`src/rtl/tm1637_hex_multi.sv`:
```
// tm1637_hex_multi: 1..6 digit hex display controller for a TM1637 driver.
// A captured display word is turned into the TM1637 command stream
// (data mode, start address, segment bytes, display control) and handed
// byte by byte to the tm1637 serial byte engine, whose pins pass through.

module tm1637 #(
   parameter int CLK_DIV = 2
) (
   input  logic       clk,
   input  logic       rst,
   input  logic       latch,
   input  logic [7:0] byte_in,
   input  logic       stop_bit,
   output logic       busy,
   output logic       scl_en,
   output logic       scl_out,
   output logic       sda_en,
   output logic       sda_out,
   input  logic       sda_in
);
   typedef enum logic [2:0] {E_IDLE, E_START, E_BIT, E_ACK, E_STOP} estate_t;
   localparam int DW = (CLK_DIV > 1) ? $clog2(CLK_DIV) : 1;

   estate_t       st;
   logic [DW-1:0] div;
   logic [1:0]    ph;
   logic [2:0]    bitn;
   logic [2:0]    tmo;
   logic [7:0]    sh;
   logic          stop_r, in_txn, scl_low, sda_low;
   logic          tick;

   assign tick    = (div == DW'(CLK_DIV - 1));
   assign scl_en  = scl_low;
   assign scl_out = 1'b0;
   assign sda_en  = sda_low;
   assign sda_out = 1'b0;

   // Bit sequencer: each tick moves only one line, so data edges never look like start/stop.
   always_ff @(posedge clk or posedge rst) begin
      if (rst) begin
         st <= E_IDLE; div <= '0; ph <= 2'd0; bitn <= 3'd0; tmo <= 3'd0; sh <= 8'h00;
         stop_r <= 1'b0; in_txn <= 1'b0; scl_low <= 1'b0; sda_low <= 1'b0; busy <= 1'b0;
      end else if (st == E_IDLE) begin
         div <= '0; ph <= 2'd0; bitn <= 3'd0;
         if (latch) begin
            sh <= byte_in; stop_r <= stop_bit; busy <= 1'b1;
            st <= in_txn ? E_BIT : E_START;   // no start inside an open transaction
         end
      end else if (!tick) begin
         div <= div + DW'(1);
      end else begin
         div <= '0;
         case (st)
            E_START: begin
               if (ph == 2'd0) begin sda_low <= 1'b1; ph <= 2'd1; end
               else begin scl_low <= 1'b1; ph <= 2'd0; st <= E_BIT; end
            end
            E_BIT: begin
               case (ph)
                  2'd0: begin sda_low <= ~sh[0]; ph <= 2'd1; end
                  2'd1: begin scl_low <= 1'b0; ph <= 2'd2; end
                  default: begin
                     scl_low <= 1'b1; sh <= {1'b0, sh[7:1]}; ph <= 2'd0; bitn <= bitn + 3'd1;
                     if (bitn == 3'd7) st <= E_ACK;
                  end
               endcase
            end
            E_ACK: begin
               case (ph)
                  2'd0: begin sda_low <= 1'b0; tmo <= 3'd0; ph <= 2'd1; end
                  2'd1: begin scl_low <= 1'b0; ph <= 2'd2; end
                  default: begin
                     // a missing ACK only costs a bounded wait, the frame carries on
                     if (!sda_in || tmo == 3'd7) begin
                        scl_low <= 1'b1; ph <= 2'd0;
                        if (stop_r) st <= E_STOP;
                        else begin in_txn <= 1'b1; busy <= 1'b0; st <= E_IDLE; end
                     end else begin
                        tmo <= tmo + 3'd1;
                     end
                  end
               endcase
            end
            E_STOP: begin
               case (ph)
                  2'd0: begin sda_low <= 1'b1; ph <= 2'd1; end
                  2'd1: begin scl_low <= 1'b0; ph <= 2'd2; end
                  default: begin
                     sda_low <= 1'b0; ph <= 2'd0; in_txn <= 1'b0; busy <= 1'b0; st <= E_IDLE;
                  end
               endcase
            end
            default: st <= E_IDLE;
         endcase
      end
   end
endmodule

module tm1637_hex_multi #(
   parameter int DIGITS     = 4,
   parameter int START_ADDR = 0
) (
   input  logic                clk,
   input  logic                rst_n,
   input  logic                data_latch,
   input  logic [4*DIGITS-1:0] data_in,
   input  logic [DIGITS-1:0]   dp_in,
   input  logic                blank_lz,
   input  logic [2:0]          brightness,
   input  logic                disp_on,
   output logic                busy,
   output logic                done,
   output logic                scl_en,
   output logic                scl_out,
   output logic                sda_en,
   output logic                sda_out,
   input  logic                sda_in
);
   localparam int CW = $clog2(DIGITS) + 1;
   typedef enum logic [2:0] {S_IDLE, S_DATAMODE, S_ADDR, S_DIGIT, S_DISPCTL,
                             S_ISSUE, S_GUARD, S_WAIT} state_t;
   typedef enum logic [1:0] {K_DATAMODE, K_ADDR, K_DIGIT, K_DISPCTL} kind_t;

   state_t              state, state_nxt;
   kind_t               kind;
   logic [CW-1:0]       cnt;
   logic [4*DIGITS-1:0] data_r;
   logic [DIGITS-1:0]   dp_r;
   logic                blank_r, on_r;
   logic [2:0]          bright_r;
   logic [3:0]          nib_r, nib_sel;
   logic                dp_bit_r, blank_bit_r, dp_sel, lz_sel, last_digit;
   logic [DIGITS-1:0]   lz;
   logic [7:0]          tm_byte;
   logic                tm_stop_bit, tm_latch, tm_busy;

   function automatic logic [6:0] hex_to_seg(input logic [3:0] nib);
      case (nib)
         4'h0: hex_to_seg = 7'h3F;  4'h1: hex_to_seg = 7'h06;
         4'h2: hex_to_seg = 7'h5B;  4'h3: hex_to_seg = 7'h4F;
         4'h4: hex_to_seg = 7'h66;  4'h5: hex_to_seg = 7'h6D;
         4'h6: hex_to_seg = 7'h7D;  4'h7: hex_to_seg = 7'h07;
         4'h8: hex_to_seg = 7'h7F;  4'h9: hex_to_seg = 7'h6F;
         4'hA: hex_to_seg = 7'h77;  4'hB: hex_to_seg = 7'h7C;
         4'hC: hex_to_seg = 7'h39;  4'hD: hex_to_seg = 7'h5E;
         4'hE: hex_to_seg = 7'h79;  default: hex_to_seg = 7'h71;
      endcase
   endfunction

   assign last_digit = (cnt == CW'(DIGITS - 1));

   // Leading-zero scan (index 0 = leftmost) and selection of the current digit.
   always_comb begin
      logic run;
      run     = blank_r;
      lz      = '0;
      nib_sel = 4'h0;
      dp_sel  = 1'b0;
      lz_sel  = 1'b0;
      for (int i = 0; i < DIGITS; i++) begin
         run     = run & (data_r[4*(DIGITS-1-i) +: 4] == 4'h0);
         lz[i]   = run & (i != DIGITS - 1);
         nib_sel = (cnt == CW'(i)) ? data_r[4*(DIGITS-1-i) +: 4] : nib_sel;
         dp_sel  = (cnt == CW'(i)) ? dp_r[DIGITS-1-i] : dp_sel;
         lz_sel  = (cnt == CW'(i)) ? lz[i] : lz_sel;
      end
   end

   // Next state plus engine handshake; byte/stop depend on registers only, so they are stable in ISSUE.
   always_comb begin
      state_nxt   = state;
      tm_byte     = 8'h00;
      tm_stop_bit = 1'b0;
      case (kind)
         K_DATAMODE: begin tm_byte = 8'h40; tm_stop_bit = 1'b1; end
         K_ADDR:     begin tm_byte = 8'hC0 | 8'(START_ADDR); tm_stop_bit = 1'b0; end
         K_DIGIT:    begin tm_byte = {dp_bit_r, blank_bit_r ? 7'h00 : hex_to_seg(nib_r)};
                           tm_stop_bit = last_digit; end
         default:    begin tm_byte = {4'b1000, on_r, bright_r}; tm_stop_bit = 1'b1; end
      endcase
      tm_latch = (state == S_ISSUE) && !tm_busy;
      done     = (state == S_WAIT) && (kind == K_DISPCTL) && !tm_busy;
      busy     = (state != S_IDLE) && !done;
      case (state)
         S_IDLE:                                 state_nxt = data_latch ? S_DATAMODE : S_IDLE;
         S_DATAMODE, S_ADDR, S_DIGIT, S_DISPCTL: state_nxt = S_ISSUE;
         S_ISSUE:                                state_nxt = tm_busy ? S_ISSUE : S_GUARD;
         S_GUARD:                                state_nxt = S_WAIT;
         S_WAIT: begin
            if (tm_busy) begin
               state_nxt = S_WAIT;
            end else begin
               case (kind)
                  K_DATAMODE: state_nxt = S_ADDR;
                  K_ADDR:     state_nxt = S_DIGIT;
                  K_DIGIT:    state_nxt = last_digit ? S_DISPCTL : S_DIGIT;
                  default:    state_nxt = S_IDLE;
               endcase
            end
         end
         default: state_nxt = S_IDLE;
      endcase
   end

   // Frame sequencer state register.
   always_ff @(posedge clk or negedge rst_n) begin
      if (!rst_n) state <= S_IDLE;
      else        state <= state_nxt;
   end

   // Capture registers, current byte kind, digit counter and registered glyph input.
   always_ff @(posedge clk or negedge rst_n) begin
      if (!rst_n) begin
         kind <= K_DATAMODE; cnt <= '0; data_r <= '0; dp_r <= '0; blank_r <= 1'b0;
         bright_r <= 3'd0; on_r <= 1'b0; nib_r <= 4'h0; dp_bit_r <= 1'b0; blank_bit_r <= 1'b0;
      end else begin
         case (state)
            S_IDLE: begin
               if (data_latch) begin
                  data_r <= data_in; dp_r <= dp_in; blank_r <= blank_lz;
                  bright_r <= brightness; on_r <= disp_on; cnt <= '0;
               end
            end
            S_DATAMODE: kind <= K_DATAMODE;
            S_ADDR:     kind <= K_ADDR;
            S_DIGIT: begin
               kind <= K_DIGIT; nib_r <= nib_sel; dp_bit_r <= dp_sel; blank_bit_r <= lz_sel;
            end
            S_DISPCTL:  kind <= K_DISPCTL;
            S_WAIT: begin
               if (!tm_busy && kind == K_DIGIT && !last_digit) cnt <= cnt + CW'(1);
            end
            default: begin end
         endcase
      end
   end

   tm1637 u_eng (
      .clk(clk), .rst(~rst_n), .latch(tm_latch), .byte_in(tm_byte), .stop_bit(tm_stop_bit),
      .busy(tm_busy), .scl_en(scl_en), .scl_out(scl_out), .sda_en(sda_en), .sda_out(sda_out),
      .sda_in(sda_in)
   );
endmodule
```
`config.mk`:
```
export PLATFORM = asap7
export DESIGN_NAME = tm1637_hex_multi
export DESIGN_NICKNAME = d
export VERILOG_FILES = /design/src/rtl/tm1637_hex_multi.sv
export SDC_FILE = /design/constraint.sdc
export NUM_CORES = 1
export LEC_CHECK = 0
export BUFFER_PORTS_ARGS = -buffer_cell BUFx2_ASAP7_75t_R
export CAP_MARGIN = 5
export CORE_MARGIN = 0.5
export CORE_UTILIZATION = 45
export CORNER = TC
export CTS_BUF_LIST = BUFx16f_ASAP7_75t_R
export CTS_CLUSTER_SIZE = 30
export DETAILED_ROUTE_END_ITERATION = 16
export PLACE_DENSITY = 0.64
export SLEW_MARGIN = 20
export SYNTH_ARGS = -nofsm -noshare
export SYNTH_HDL_FRONTEND = slang
export SYNTH_SLANG_ARGS = --single-unit
```
`constraint.sdc`:
```
# times in ps, capacitances in fF
create_clock -name clk -period 280 [get_ports clk]
set_input_delay 28 -clock clk [delete_from_list [all_inputs] [get_ports clk]]
set_output_delay 28 -clock clk [all_outputs]
set_load 1 [all_outputs]
```
# Word level (Yosys, flattened, before mapping)
# Memories as Yosys holds them, arrays and structs flattened.
# Cells that the tools add are included.
[op_classes]
shift = 0
div_mod_pow = 0
n_lt_le_gt_ge = 0
reduce_logical = 43
bitwise = 6
multipliers = 0
addsub = 4
eq_ne = 46
mux = 80
[ops]
columns = ["operator", "count"]
rows = [
  ["$mux 3", 19],
  ["$mux 8", 5],
  ["$mux 1", 28],
  ["$pmux 8 s3", 1],
  ["$eq 3x3->1 const B", 7],
  ["$reduce_and 7->1", 3],
  ["$eq 3x2->1 const B", 6],
  ["$ne 2x2->1 const B", 9],
  ["$mux 4", 4],
  ["$ne 2x1->1 const B", 8],
  ["$reduce_and 8->1", 2],
  ["$pmux 3 s5", 1],
  ["$logic_not 4->1", 3],
  ["$ne 3x2->1 const B", 4],
  ["$pmux 1 s2", 6],
  ["$pmux 3 s2", 2],
  ["$pmux 3 s4", 1],
  ["$reduce_bool 4->1", 3],
  ["$mux 2", 5],
  ["$add 3x1->3 const B", 3],
  ["$eq 3x1->1 const B", 3],
  ["$logic_not 3->1", 3],
  ["$ne 3x1->1 const B", 3],
  ["$pmux 3 s3", 1],
  ["24 further kinds", 49],
]
[totals]
input_bits = 29
n_memories = 1
romBits = 112
mem_bits_rw = 0
word_cells = 202
latchBits = 0
register_bits = 64
output_inout_bits = 6
[mem_list]
columns = ["name", "depth", "word_bits", "read_ports", "rd_clocked_by_memory_dff", "write_ports", "line_no", "rtl"]
rows = [
  ["(name not given)", 16, 7, 1, 0, 0, "139", "case (nib)"],
]

# Logic depth before layout (Yosys ltp)
# Gate-level depths: netlist (run 1).
[depth]
word_depth = 7
depth_mapped = 7
mapped_depth_nobuf = 5

# By module
# Synthesis (run 1) repeated with hierarchy kept, for this count alone.
[hier_totals]
cells_unflattened = 415
hier_area_um2 = 56.060
[modules_own_cells]
columns = ["mod", "area_per_inst_um2", "seq_area_each_um2", "instances", "cells_per_inst"]
rows = [
  ["tm1637_hex_multi", 32.951, 14.784, 1, 243],
  ["tm1637", 23.109, 9.477, 1, 172],
]

# Worst setup path before layout (run 1)
# OpenSTA, ideal clock, no wires.
[synth_timing]
kind = "flip-flop to flip-flop"
from = "register state[2]"
to = "register u_eng.sh[4]"
period_less_slack_ps = 271.9
required_time_ps = 255.2
setup_time_ps = 24.8
path_stages_with_launch = 7
n_path_buf = 1
path_slack_ps = 8.1
arrival_ps = 247.0
cell_sequence = "DFFASRHQNx1 INVx1 AND5x2 OR2x2 BUFx6f OA211x2 AOI21x1"
[synth_via]
elab_chain_cells = 4
[synth_rtl]
columns = ["item", "line_no", "rtl"]
rows = [
  ["start, declared", "125", "state_t state, state_nxt;"],
  ["start signal, assigned", "209", "else state <= state_nxt;"],
  ["$eq 3x3->1", "182", "tm_latch = (state == S_ISSUE) && !tm_busy;"],
  ["$logic_and 1x1->1", "182", ""],
  ["$ne 2x2->1 (no line)", "n/a", ""],
  ["$reduce_and 4->1 (no line)", "n/a", ""],
  ["end signal, assigned", "42", "st <= E_IDLE; div <= '0; ph <= 2'd0; bitn <= 3'd0; tmo <= 3'd0; sh <= 8'h00;"],
  ["end signal, assigned", "47", "sh <= byte_in; stop_r <= stop_bit; busy <= 1'b1;"],
  ["end signal, assigned", "64", "scl_low <= 1'b1; sh <= {1'b0, sh[7:1]}; ph <= 2'd0; bitn <= bitn + 3'd1;"],
  ["end, declared", "29", "logic [7:0] sh;"],
]
# Every way passes these cells.
# A chain may end at the register's enable or synchronous reset.

# Worst setup path in the final report (run 1)
[layout_timing]
from = "register state[1]"
to = "output port busy"
[layout_via]
elab_chain_cells = 5
elab_cells_between_ends = 6
cone_classes = "eq/ne: 1; reduce/logical: 5"
[layout_rtl]
columns = ["item", "line_no", "rtl"]
rows = [
  ["$eq 3x3->1", "183", "done = (state == S_WAIT) && (kind == K_DISPCTL) && !tm_busy;"],
  ["$logic_and 1x1->1 (2 in a row)", "183", ""],
  ["$logic_not 1->1", "184", "busy = (state != S_IDLE) && !done;"],
  ["$logic_and 1x1->1 *", "184", ""],
  ["end, declared", "112", "output logic busy,"],
]
# Every way passes the cells marked *; elsewhere a longest branch is shown, timed or not.

==> results of run 1 <==
==> logic make-up (layout without fill, tap and decap cells) <==
logic type	count (synthesis)	after routing	synth area share (%)
other	2	66	0.157
AO/OA/AOI/OAI	124	124	24.1
XOR/XNOR	2	2	0.575
AND/OR/NAND/NOR	142	142	23.8
adder cells (fa/ha/maj)	4	4	0.941
buffers and inverters	64	120	6.98
flip-flops	64	64	43.5
==> stage by stage <==
step                      area (sq um)  std cells
after detailed placement          63.7        584
after global routing              67.4        604
after CTS                         67.3        604
after floorplan                   58.6        466
final                             67.4        604
after global placement            63.7        584
==> registers in the layout, indices dropped and copies added, names as in the netlist, 3 cells and up <==
name	flops
data_r	16
u_eng.sh	8
dp_r	4
nib_r	4
bright_r	3
cnt	3
state	3
u_eng.bitn	3
u_eng.st	3
u_eng.tmo	3
==> timing repair <==
item / CTS / global route
setup buffers: 3 / 0
gates resized for setup: 0 / 3
hold buffers: 1 / 0
endpoints found under the hold margin: 14 / 0
pin swaps: 0 / 0
endpoints found under the setup margin: 1 / 1
==> metal layers <==
layer | part of all wire, % | wire, um | vias up | track usage, %
M6 | 0 | 0 | 0 | 0
M5 | 2.0 | 21 | 0 | 2.91
M4 | 6.6 | 68 | 28 | 2.13
M3 | 49 | 512 | 195 | 16.9
M2 | 42 | 432 | 2284 | 22.6
M1 | - | - | 1574 | -
M7 | 0 | 0 | - | 0
==> path summary, 6_finish.rpt <==
| kind | from | end | slack (ps) | cells after the start |
|---|---|---|---|---|
| min | data_in[13] | data_r[13] | 3 | 2 |
| max reg2reg | state[0] | u_eng.st[2] | 12 | 6 |
| max | state[1] | busy | 12 | 5 |
| min reg2reg | u_eng.sh[5] | u_eng.sh[5] | 57 | 1 |
| max in group asynchronous | rst_n | bright_r[0] | 188 | 3 |
| min in group asynchronous | rst_n | u_eng.tmo[0] | 3 | 2 |
==> layout make-up <==
cell class	count	area, sq um
fill	656	55.1
timing repair buffer	65	5.32
clock inverter	7	0.379
multi-input combinational	272	27.5
inverter	39	1.76
sequential	64	24.3
tie	66	2.89
tap	82	2.39
clock buffer	9	2.89
==> cells in the final DEF, fill, tap and decap left out, types with 9 or more instances in the layout <==
cell type | netlist | routed
BUFx16f | 0 | 9
AO221x1 | 9 | 9
TIEHIx1 | 1 | 64
OR3x1 | 13 | 13
AND2x2 | 16 | 16
INVx2 | 3 | 9
INVx1 | 36 | 37
BUFx3 | 4 | 30
AND4x1 | 11 | 11
AND3x1 | 29 | 28
OA211x2 | 11 | 11
DFFASRHQNx1 | 64 | 64
AO21x1 | 50 | 50
BUFx2 | 17 | 33
OA21x2 | 21 | 21
NOR2x1 | 24 | 24
NAND2x1 | 31 | 31
==> report_power, final <==
group	internal [mW]	leakage [nW]	switching (mW)
clock network	0.225	4.91	0.119
registers	0.448	11.1	0.112
logic	0.438	31.3	0.437
==> impl_metrics.csv, run 1 <==
group,metric,value,unit
outcome,status,"complete, no violations",
worst_setup_path,crit_required,252,ps
timing,min_period_over_period,95.9,%
layout,diodes,0,
clock_network,clk_pin_slew,10,ps
detailed_routing,via_per_inst,6.76,
die,num_rows,41,
worst_setup_path,crit_family,"buffers and inverters",
pwr,power,1.78,mW
synth,yosys.area.top_type,"DFFASRHQNx1",
die,die_h,12.1,um
synth,synthTopCellsByArea,"DFFASRHQNx1, AO21x1, NAND2x1",
timing,hold_violations,0,
timing,worstMarginPinSlew,90.5,ps
clock_network,clkLatencyLatePin,48,ps
clock_network,cts_max_level,3,
worst_setup_path,cp_num_buf_inv,3,
synth,synth-main-ff-cell,"DFFASRHQNx1",
place,pre_cts_ws,17.8,ps
clock_network,cts.sinks,64,
global_routing,grt_pass1_wl,1710,um
synth,synth_area_per_cell,0.139,sq um
worst_setup_path,path_max_fanout,11,
synth,synth_cells,402,
worst_setup_path,crit_type,"reg -> out",
clock_network,clock_path_buffers,2,
timing,maxSlewViolCount,0,
detailed_routing,drt-total-wl,1040,um
global_routing,grt_pass1_vias,3622,
detailed_routing,vias,4081,
timing,maxClockFrequency,3730,MHz
detailed_routing,ant_nets,0,
worst_setup_path,crit_slowest_cell,"DFFASRHQNx1",
layout,drive_above_1_share,29.5,%
synth,synth-seq-cells,64,
synth,syn_area,55.8,sq um
global_routing,grt_overflow_total,0,
timing,layout_setup_ws,11.6,ps
worst_setup_path,cp_data_arrival_time,240,ps
detailed_routing,drc,0,
timing,hold_slack,2.50,ps
synth,post_synth_num_cell_types,38,
die,coreArea,123,sq um
place,hpwl,785,um
place,io_buffer_count,32,
worst_setup_path,path_cells,"BUFx3 > AND3x1 > BUFx6f > NOR2x1 > BUFx2",
pwr,cellLeakagePower,47.3,nW
worst_setup_path,cp-start-kind,"flop",
timing,setup_viol,0,
clock_network,tritoncts,"built",
die,boundaryPins,35,
synth,synth.most_common_cell,"DFFASRHQNx1",
synth,async_flop_share,100,%
timing,fin_skew,3.94,ps
job,cap_viol_max_count,0,
timing,finalCriticalPeriod,268,ps
synth,ys_top_cells_by_count,"DFFASRHQNx1, AO21x1, INVx1, NAND2x1, AND3x1",
detailed_routing,wl_per_cell,1.71,um
timing,relSlewSlack,71.7,%
timing,rsz0062_at_grt,"false",
die,dieArea,147,sq um
die,dieWidth,12.1,um
detailed_routing,drtIter0Drc,140,
die,initial_utilization,45.5,%
place,place_congestion,0.548,
hold_path,hold_class,"in -> reg",
layout,final_nets,546,
clock_network,root_buffer,"BUFx16f",
global_routing,track_usage,9.00,%
pwr,power_density,26400,mW/mm^2
worst_setup_path,end_kind,"output pin",
layout,area_growth,20.9,%
worst_setup_path,critPathMaxStageDelay,66,ps
clock_network,cts_buffers,9,
pwr,vdd_ir_drop_max,10.1,mV
global_routing,grt_max_degree,51,
detailed_routing,first_pass_iters,3,
layout,fin_util,55.0,%
synth,yosysTopAreaCellShare,43.5,%
synth,yosysSeqAreaShare,43.5,%
synth,yosys_warnings,1,
timing,tns,0,ps
(Power assumes the default switching activity.)
==> inputs of run 2 (changes only) <==
--- a/config.mk
+++ b/config.mk
@@ -8,12 +8,12 @@
 export BUFFER_PORTS_ARGS = -buffer_cell BUFx2_ASAP7_75t_R
 export CAP_MARGIN = 5
 export CORE_MARGIN = 0.5
-export CORE_UTILIZATION = 45
+export CORE_UTILIZATION = 56
 export CORNER = TC
-export CTS_BUF_LIST = BUFx16f_ASAP7_75t_R
+export CTS_BUF_LIST = BUFx4_ASAP7_75t_R
 export CTS_CLUSTER_SIZE = 30
 export DETAILED_ROUTE_END_ITERATION = 16
-export PLACE_DENSITY = 0.64
+export PLACE_DENSITY = 0.77
 export SLEW_MARGIN = 20
 export SYNTH_ARGS = -nofsm -noshare
 export SYNTH_HDL_FRONTEND = slang
==> run 2 against run 1 <==
Net effect:
- the flow now finishes with violations (setup timing)
- critical path depth up 1
- wire length up 7.7%
- power down 7.5%
- clock skew up 1.7 ps
- critical path type unchanged
- largest power group unchanged
- die area down 18%
- combinational power up 3.5%
- sequential power about the same
- clock power down 47%
- utilization up 16 points
- via count up 6.9%
- cell count up 5.1%
==> impl_metrics.csv, run 2 (same netlist as run 1, synthesis figures left out) <==
group,metric,value,unit
outcome,status,"complete, but fails checks",
outcome,violations,"setup timing",
die,dieArea,121,sq um
layout,multi_input_area,27.9,sq um
detailed_routing,first_pass_iters,4,
pwr,cellLeakagePower,47.5,nW
layout,regMostFlops,"data_r",
clock_network,clk_pin_slew,25,ps
layout,drive_above_1_share,35.3,%
worst_setup_path,crit_slowest_cell,"DFFASRHQNx1",
layout,fin_cells,635,
die,die_h,11.0,um
detailed_routing,drtIter0Drc,106,
timing,min_period_over_period,100,%
detailed_routing,via_per_inst,6.87,
die,coreArea,96.6,sq um
clock_network,cts_buffers,9,
timing,worstMarginPinSlew,114,ps
die,num_rows,36,
place,place_congestion,0.539,
detailed_routing,drc,0,
layout,fillers,475,
layout,largest_reg_flops,16,
global_routing,track_usage,11.6,%
worst_setup_path,crit_required,252,ps
worst_setup_path,path_cells,"INVx1 > BUFx3 > AND3x4 > AND3x4 > NOR2x1 > BUFx3",
layout,final_common_cell,"BUFx2",
pwr,power,1.65,mW
pwr,pwr-share-seq,34.0,%
pwr,power_density,23900,mW/mm^2
pwr,p_clk_share,11.0,%
layout,register_area,24.3,sq um
pwr,power_switching,0.679,mW
pwr,switching_share,41.3,%
timing,relSlewSlack,64.2,%
timing,maxSlewViolCount,0,
place,hpwl,791,um
global_routing,grt_max_degree,41,
timing,fin_skew,5.64,ps
pwr,p_comb_share,55.1,%
hold_path,hold_class,"in -> reg",
place,placed_cell_area,63.2,sq um
detailed_routing,wl_per_cell,1.76,um
clock_network,cts.sinks,64,
layout,final_nets,587,
layout,final_cell_mix,"BUFx2, DFFASRHQNx1, TIEHIx1",
layout,fin_area,68.8,sq um
place,place_inst,570,
clock_network,clock_path_buffers,2,
pwr,intPower,0.967,mW
global_routing,grt_pass1_wl,1840,um
layout,largestRegisters,"data_r x16, u_eng.sh x8",
clock_network,tritoncts,"built",
detailed_routing,ant_nets,0,
place,io_buffer_count,32,
timing,layout_setup_ws,-1.29,ps
worst_setup_path,end_kind,"output pin",
detailed_routing,drt-total-wl,1120,um
worst_setup_path,path_max_fanout,2,
global_routing,grt_pass1_vias,3973,
die,boundaryPins,35,
worst_setup_path,crit_type,"reg -> out",
worst_setup_path,cp_data_arrival_time,253,ps
worst_setup_path,cp-start-kind,"flop",
clock_network,root_buffer,"BUFx4",
pwr,vdd_ir_drop_max,8.57,mV
layout,diodes,0,
timing,finalCriticalPeriod,281,ps
die,initial_utilization,57.7,%
place,pre_cts_ws,16.6,ps
clock_network,cts_max_level,3,
layout,area_growth,23.3,%
timing,setup_viol,1,
worst_setup_path,critPathMaxStageDelay,66,ps
clock_network,clkLatencyLatePin,64,ps
global_routing,grt_overflow_total,0,
timing,hold_violations,0,
worst_setup_path,r2r_slack,10,ps
timing,rsz0062_at_grt,"true",
job,cap_viol_max_count,0,
die,dieWidth,11.0,um
timing,maxClockFrequency,3560,MHz
detailed_routing,vias,4364,
timing,hold_slack,4.04,ps
==> run 2: cell types whose count changed in the layout (fill, tap and decap cells not counted), moves of 3 or more <==
cell / previous run / this run
BUFx2: 33 / 72
AND3x4: 0 / 3
BUFx4: 0 / 9
INVx2: 9 / 5
BUFx16f: 9 / 0
==> run 2: stage by stage <==
stage	util, %	TNS [ps]
2_1_floorplan	-	0
3_3_place_gp	65.4	0
3_5_place_dp	65.4	0
4_1_cts	70.4	-0.944
5_1_grt	71.2	-11.0
6_report	71.2	-1.29
==> run 2: worst paths after layout <==
path	startpoint	endpoint	cells past startpoint
worst max register to register	state[2]	u_eng.sh[4]	7
worst max-delay path	state[2]	busy	6
min in group asynchronous	rst_n	data_r[5]	4
worst min-delay path	disp_on	on_r	3
max in group asynchronous	rst_n	u_eng.scl_en	4
worst min register to register	u_eng.sh[0]	u_eng.sh[0]	1
==> run 2: final cells by class <==
class	instances	area share, %
multi-input cells	272	40.6
flip-flops and latches	64	35.3
repair buffers	106	12.1
tie cells	66	4.20
well taps	72	3.05
inverters	39	2.54
clock buffers	9	1.34
clock inverters	7	0.869
==> run 2: power groups by stage <==
stage / sequential, mW / clock, mW / combinational [mW]
floorplan: 0.542 / 0 / 0.747
global placement: 0.565 / 0 / 0.839
detailed placement: 0.567 / 0 / 0.849
CTS: 0.558 / 0.181 / 0.886
global route: 0.568 / 0.191 / 0.945
finish: 0.559 / 0.181 / 0.906
==> run 2: per-layer routing <==
metal	vias to the layer above	routed length, um	GRT usage [%]
M1	1656	-	-
M7	-	0	0
M4	39	79	2.35
M3	275	605	24.3
M2	2394	402	26.7
M5	0	27	3.49
M6	0	0	0
==> run 2: critical path, delay by kind of cell, from the launching register on <==
kind	cells	cell delay, ps
DFF	1	66
and+or+nand+nor	3	65
buffers and inverters	3	59
==> run 2: repair_timing <==
action / CTS / global route
setup buffers: 6 / 3
endpoints found under the hold margin: 48 / 7
pin swaps: 0 / 2
setup endpoints to repair: 2 / 6
hold buffers: 34 / 7
gates resized for setup: 7 / 0
==> inputs of run 3 (changes only) <==
--- a/config.mk
+++ b/config.mk
@@ -13,7 +13,7 @@
 export CTS_BUF_LIST = BUFx4_ASAP7_75t_R
 export CTS_CLUSTER_SIZE = 30
 export DETAILED_ROUTE_END_ITERATION = 16
-export PLACE_DENSITY = 0.77
+export PLACE_DENSITY = 0.86
 export SLEW_MARGIN = 20
 export SYNTH_ARGS = -nofsm -noshare
 export SYNTH_HDL_FRONTEND = slang
==> run 3 against run 2 <==
Net effect:
- the run now ends clean
- flip-flop and latch count stayed put
- utilization is 0.14 points lower
- combinational power hardly changed
- global-route usage is 0.71 points lower
- wire length is 0.81% lower
- critical endpoint unchanged
==> impl_metrics.csv, run 3 (same netlist as run 1, synthesis figures left out) <==
group,metric,value,unit
outcome,status,"complete, no violations",
detailed_routing,drc,0,
pwr,vdd_ir_drop_max,6.60,mV
detailed_routing,wl_per_cell,1.75,um
timing,hold_slack,2.57,ps
detailed_routing,wl_m2,376,um
place,place_congestion,0.594,
timing,setup_viol,0,
worst_setup_path,critPathMaxStageDelay,68,ps
clock_network,clk_pin_slew,23,ps
global_routing,grt_max_degree,37,
worst_setup_path,path_cells,"NOR2x1 > AND3x4 > AND3x4 > NOR2x1 > BUFx2",
timing,worstMarginPinSlew,119,ps
worst_setup_path,cp-start-kind,"flop",
pwr,power_density,23900,mW/mm^2
layout,fillers,460,
timing,layout_setup_ws,7.79,ps
layout,diodes,0,
timing,fin_skew,4.17,ps
pwr,power,1.64,mW
timing,finalCriticalPeriod,272,ps
timing,tns,0,ps
detailed_routing,drt-total-wl,1110,um
timing,maxClockFrequency,3670,MHz
place,io_buffer_count,32,
layout,fin_area,68.7,sq um
worst_setup_path,end_kind,"output pin",
layout,final_common_cell,"BUFx2",
job,cap_viol_max_count,0,
global_routing,grt_pass1_wl,1730,um
layout,drive_above_1_share,35.1,%
detailed_routing,drtIter0Drc,106,
die,dieArea,121,sq um
layout,regMostFlops,"data_r",
detailed_routing,via_per_inst,6.93,
die,die_h,11.0,um
clock_network,cts_max_level,3,
clock_network,cts.sinks,64,
worst_setup_path,path_max_fanout,5,
detailed_routing,ant_nets,0,
place,place_inst,569,
detailed_routing,first_pass_iters,3,
clock_network,clkLatencyLatePin,62,ps
global_routing,track_usage,10.9,%
layout,area_growth,23.1,%
worst_setup_path,cp_data_arrival_time,244,ps
worst_setup_path,crit_slowest_cell,"DFFASRHQNx1",
place,hpwl,771,um
die,num_rows,36,
global_routing,grt_overflow_total,0,
timing,rsz0062_at_grt,"false",
clock_network,cts_buffers,9,
worst_setup_path,cp_num_buf_inv,1,
place,pre_cts_ws,15.6,ps
layout,largestRegisters,"data_r x16, u_eng.sh x8",
detailed_routing,wl_m3,580,um
clock_network,clock_path_buffers,2,
die,boundaryPins,35,
layout,fin_util,71.1,%
clock_network,tritoncts,"built",
die,dieWidth,11.0,um
layout,final_cell_mix,"BUFx2, DFFASRHQNx1, TIEHIx1",
worst_setup_path,crit_type,"reg -> out",
detailed_routing,wl_m4,127,um
layout,final_nets,585,
hold_path,hold_class,"in -> reg",
layout,fin_cells,633,
layout,largest_reg_flops,16,
worst_setup_path,crit_required,252,ps
die,initial_utilization,57.7,%
detailed_routing,vias,4389,
timing,maxSlewViolCount,0,
global_routing,grt_pass1_vias,3881,
die,coreArea,96.6,sq um
place,placed_cell_area,63.2,sq um
worst_setup_path,crit_family,"simple AND/OR/NAND/NOR gates",
timing,min_period_over_period,97.2,%
pwr,cellLeakagePower,47.4,nW
clock_network,root_buffer,"BUFx4",
timing,hold_violations,0,
timing,relSlewSlack,62.8,%
==> run 3: cell type report <==
type / count / area, sq um / area share (%)
clock buffer: 11 / 1.12 / 1.64
clock inverter: 5 / 0.394 / 0.573
inverter: 39 / 1.76 / 2.57
multi-input combinational: 272 / 27.8 / 40.5
sequential: 64 / 24.3 / 35.3
tap: 72 / 2.10 / 3.06
tie: 66 / 2.89 / 4.20
timing repair buffer: 104 / 8.35 / 12.2
==> run 3: per-layer routing <==
layer | vias up | track usage, % | share of wire (%)
M4 | 32 | 2.32 | 11
M1 | 1652 | - | -
M3 | 309 | 22.5 | 52
M6 | 0 | 0 | 0
M7 | - | 0 | 0
M2 | 2396 | 26.2 | 34
M5 | 0 | 2.33 | 1.8
==> run 3: where the power goes <==
part | switching, mW | internal [mW]
Combinational | 0.454 | 0.453
Clock | 0.101 | 0.0778
Sequential | 0.113 | 0.444
Total | 0.668 | 0.975
==> run 3: tightest hold or removal path, delay by kind of cell <==
kind / cells / cell delay [ps]
AO/OA/AOI/OAI: 1 / 21
buffers and inverters: 2 / 32
==> run 3: path summary, 6_finish.rpt <==
path | slack [ps] | from | cells past startpoint | end
worst max-delay path | 8 | state[1] | 5 | busy
worst min-delay path | 3 | dp_in[1] | 3 | dp_r[1]
worst max register to register | 10 | cnt[1] | 5 | u_eng.stop_r
worst min register to register | 56 | u_eng.sh[6] | 1 | u_eng.sh[6]
max in group asynchronous | 180 | rst_n | 4 | kind[0]
min in group asynchronous | 9 | rst_n | 3 | u_eng.tmo[0]
==> run 3: what timing repair did <==
action,CTS,global route
resized for setup,5,1
setup buffers,5,4
hold buffers,28,11
endpoints found under the hold margin,52,11
setup endpoints to repair,2,1
pin swaps,1,0
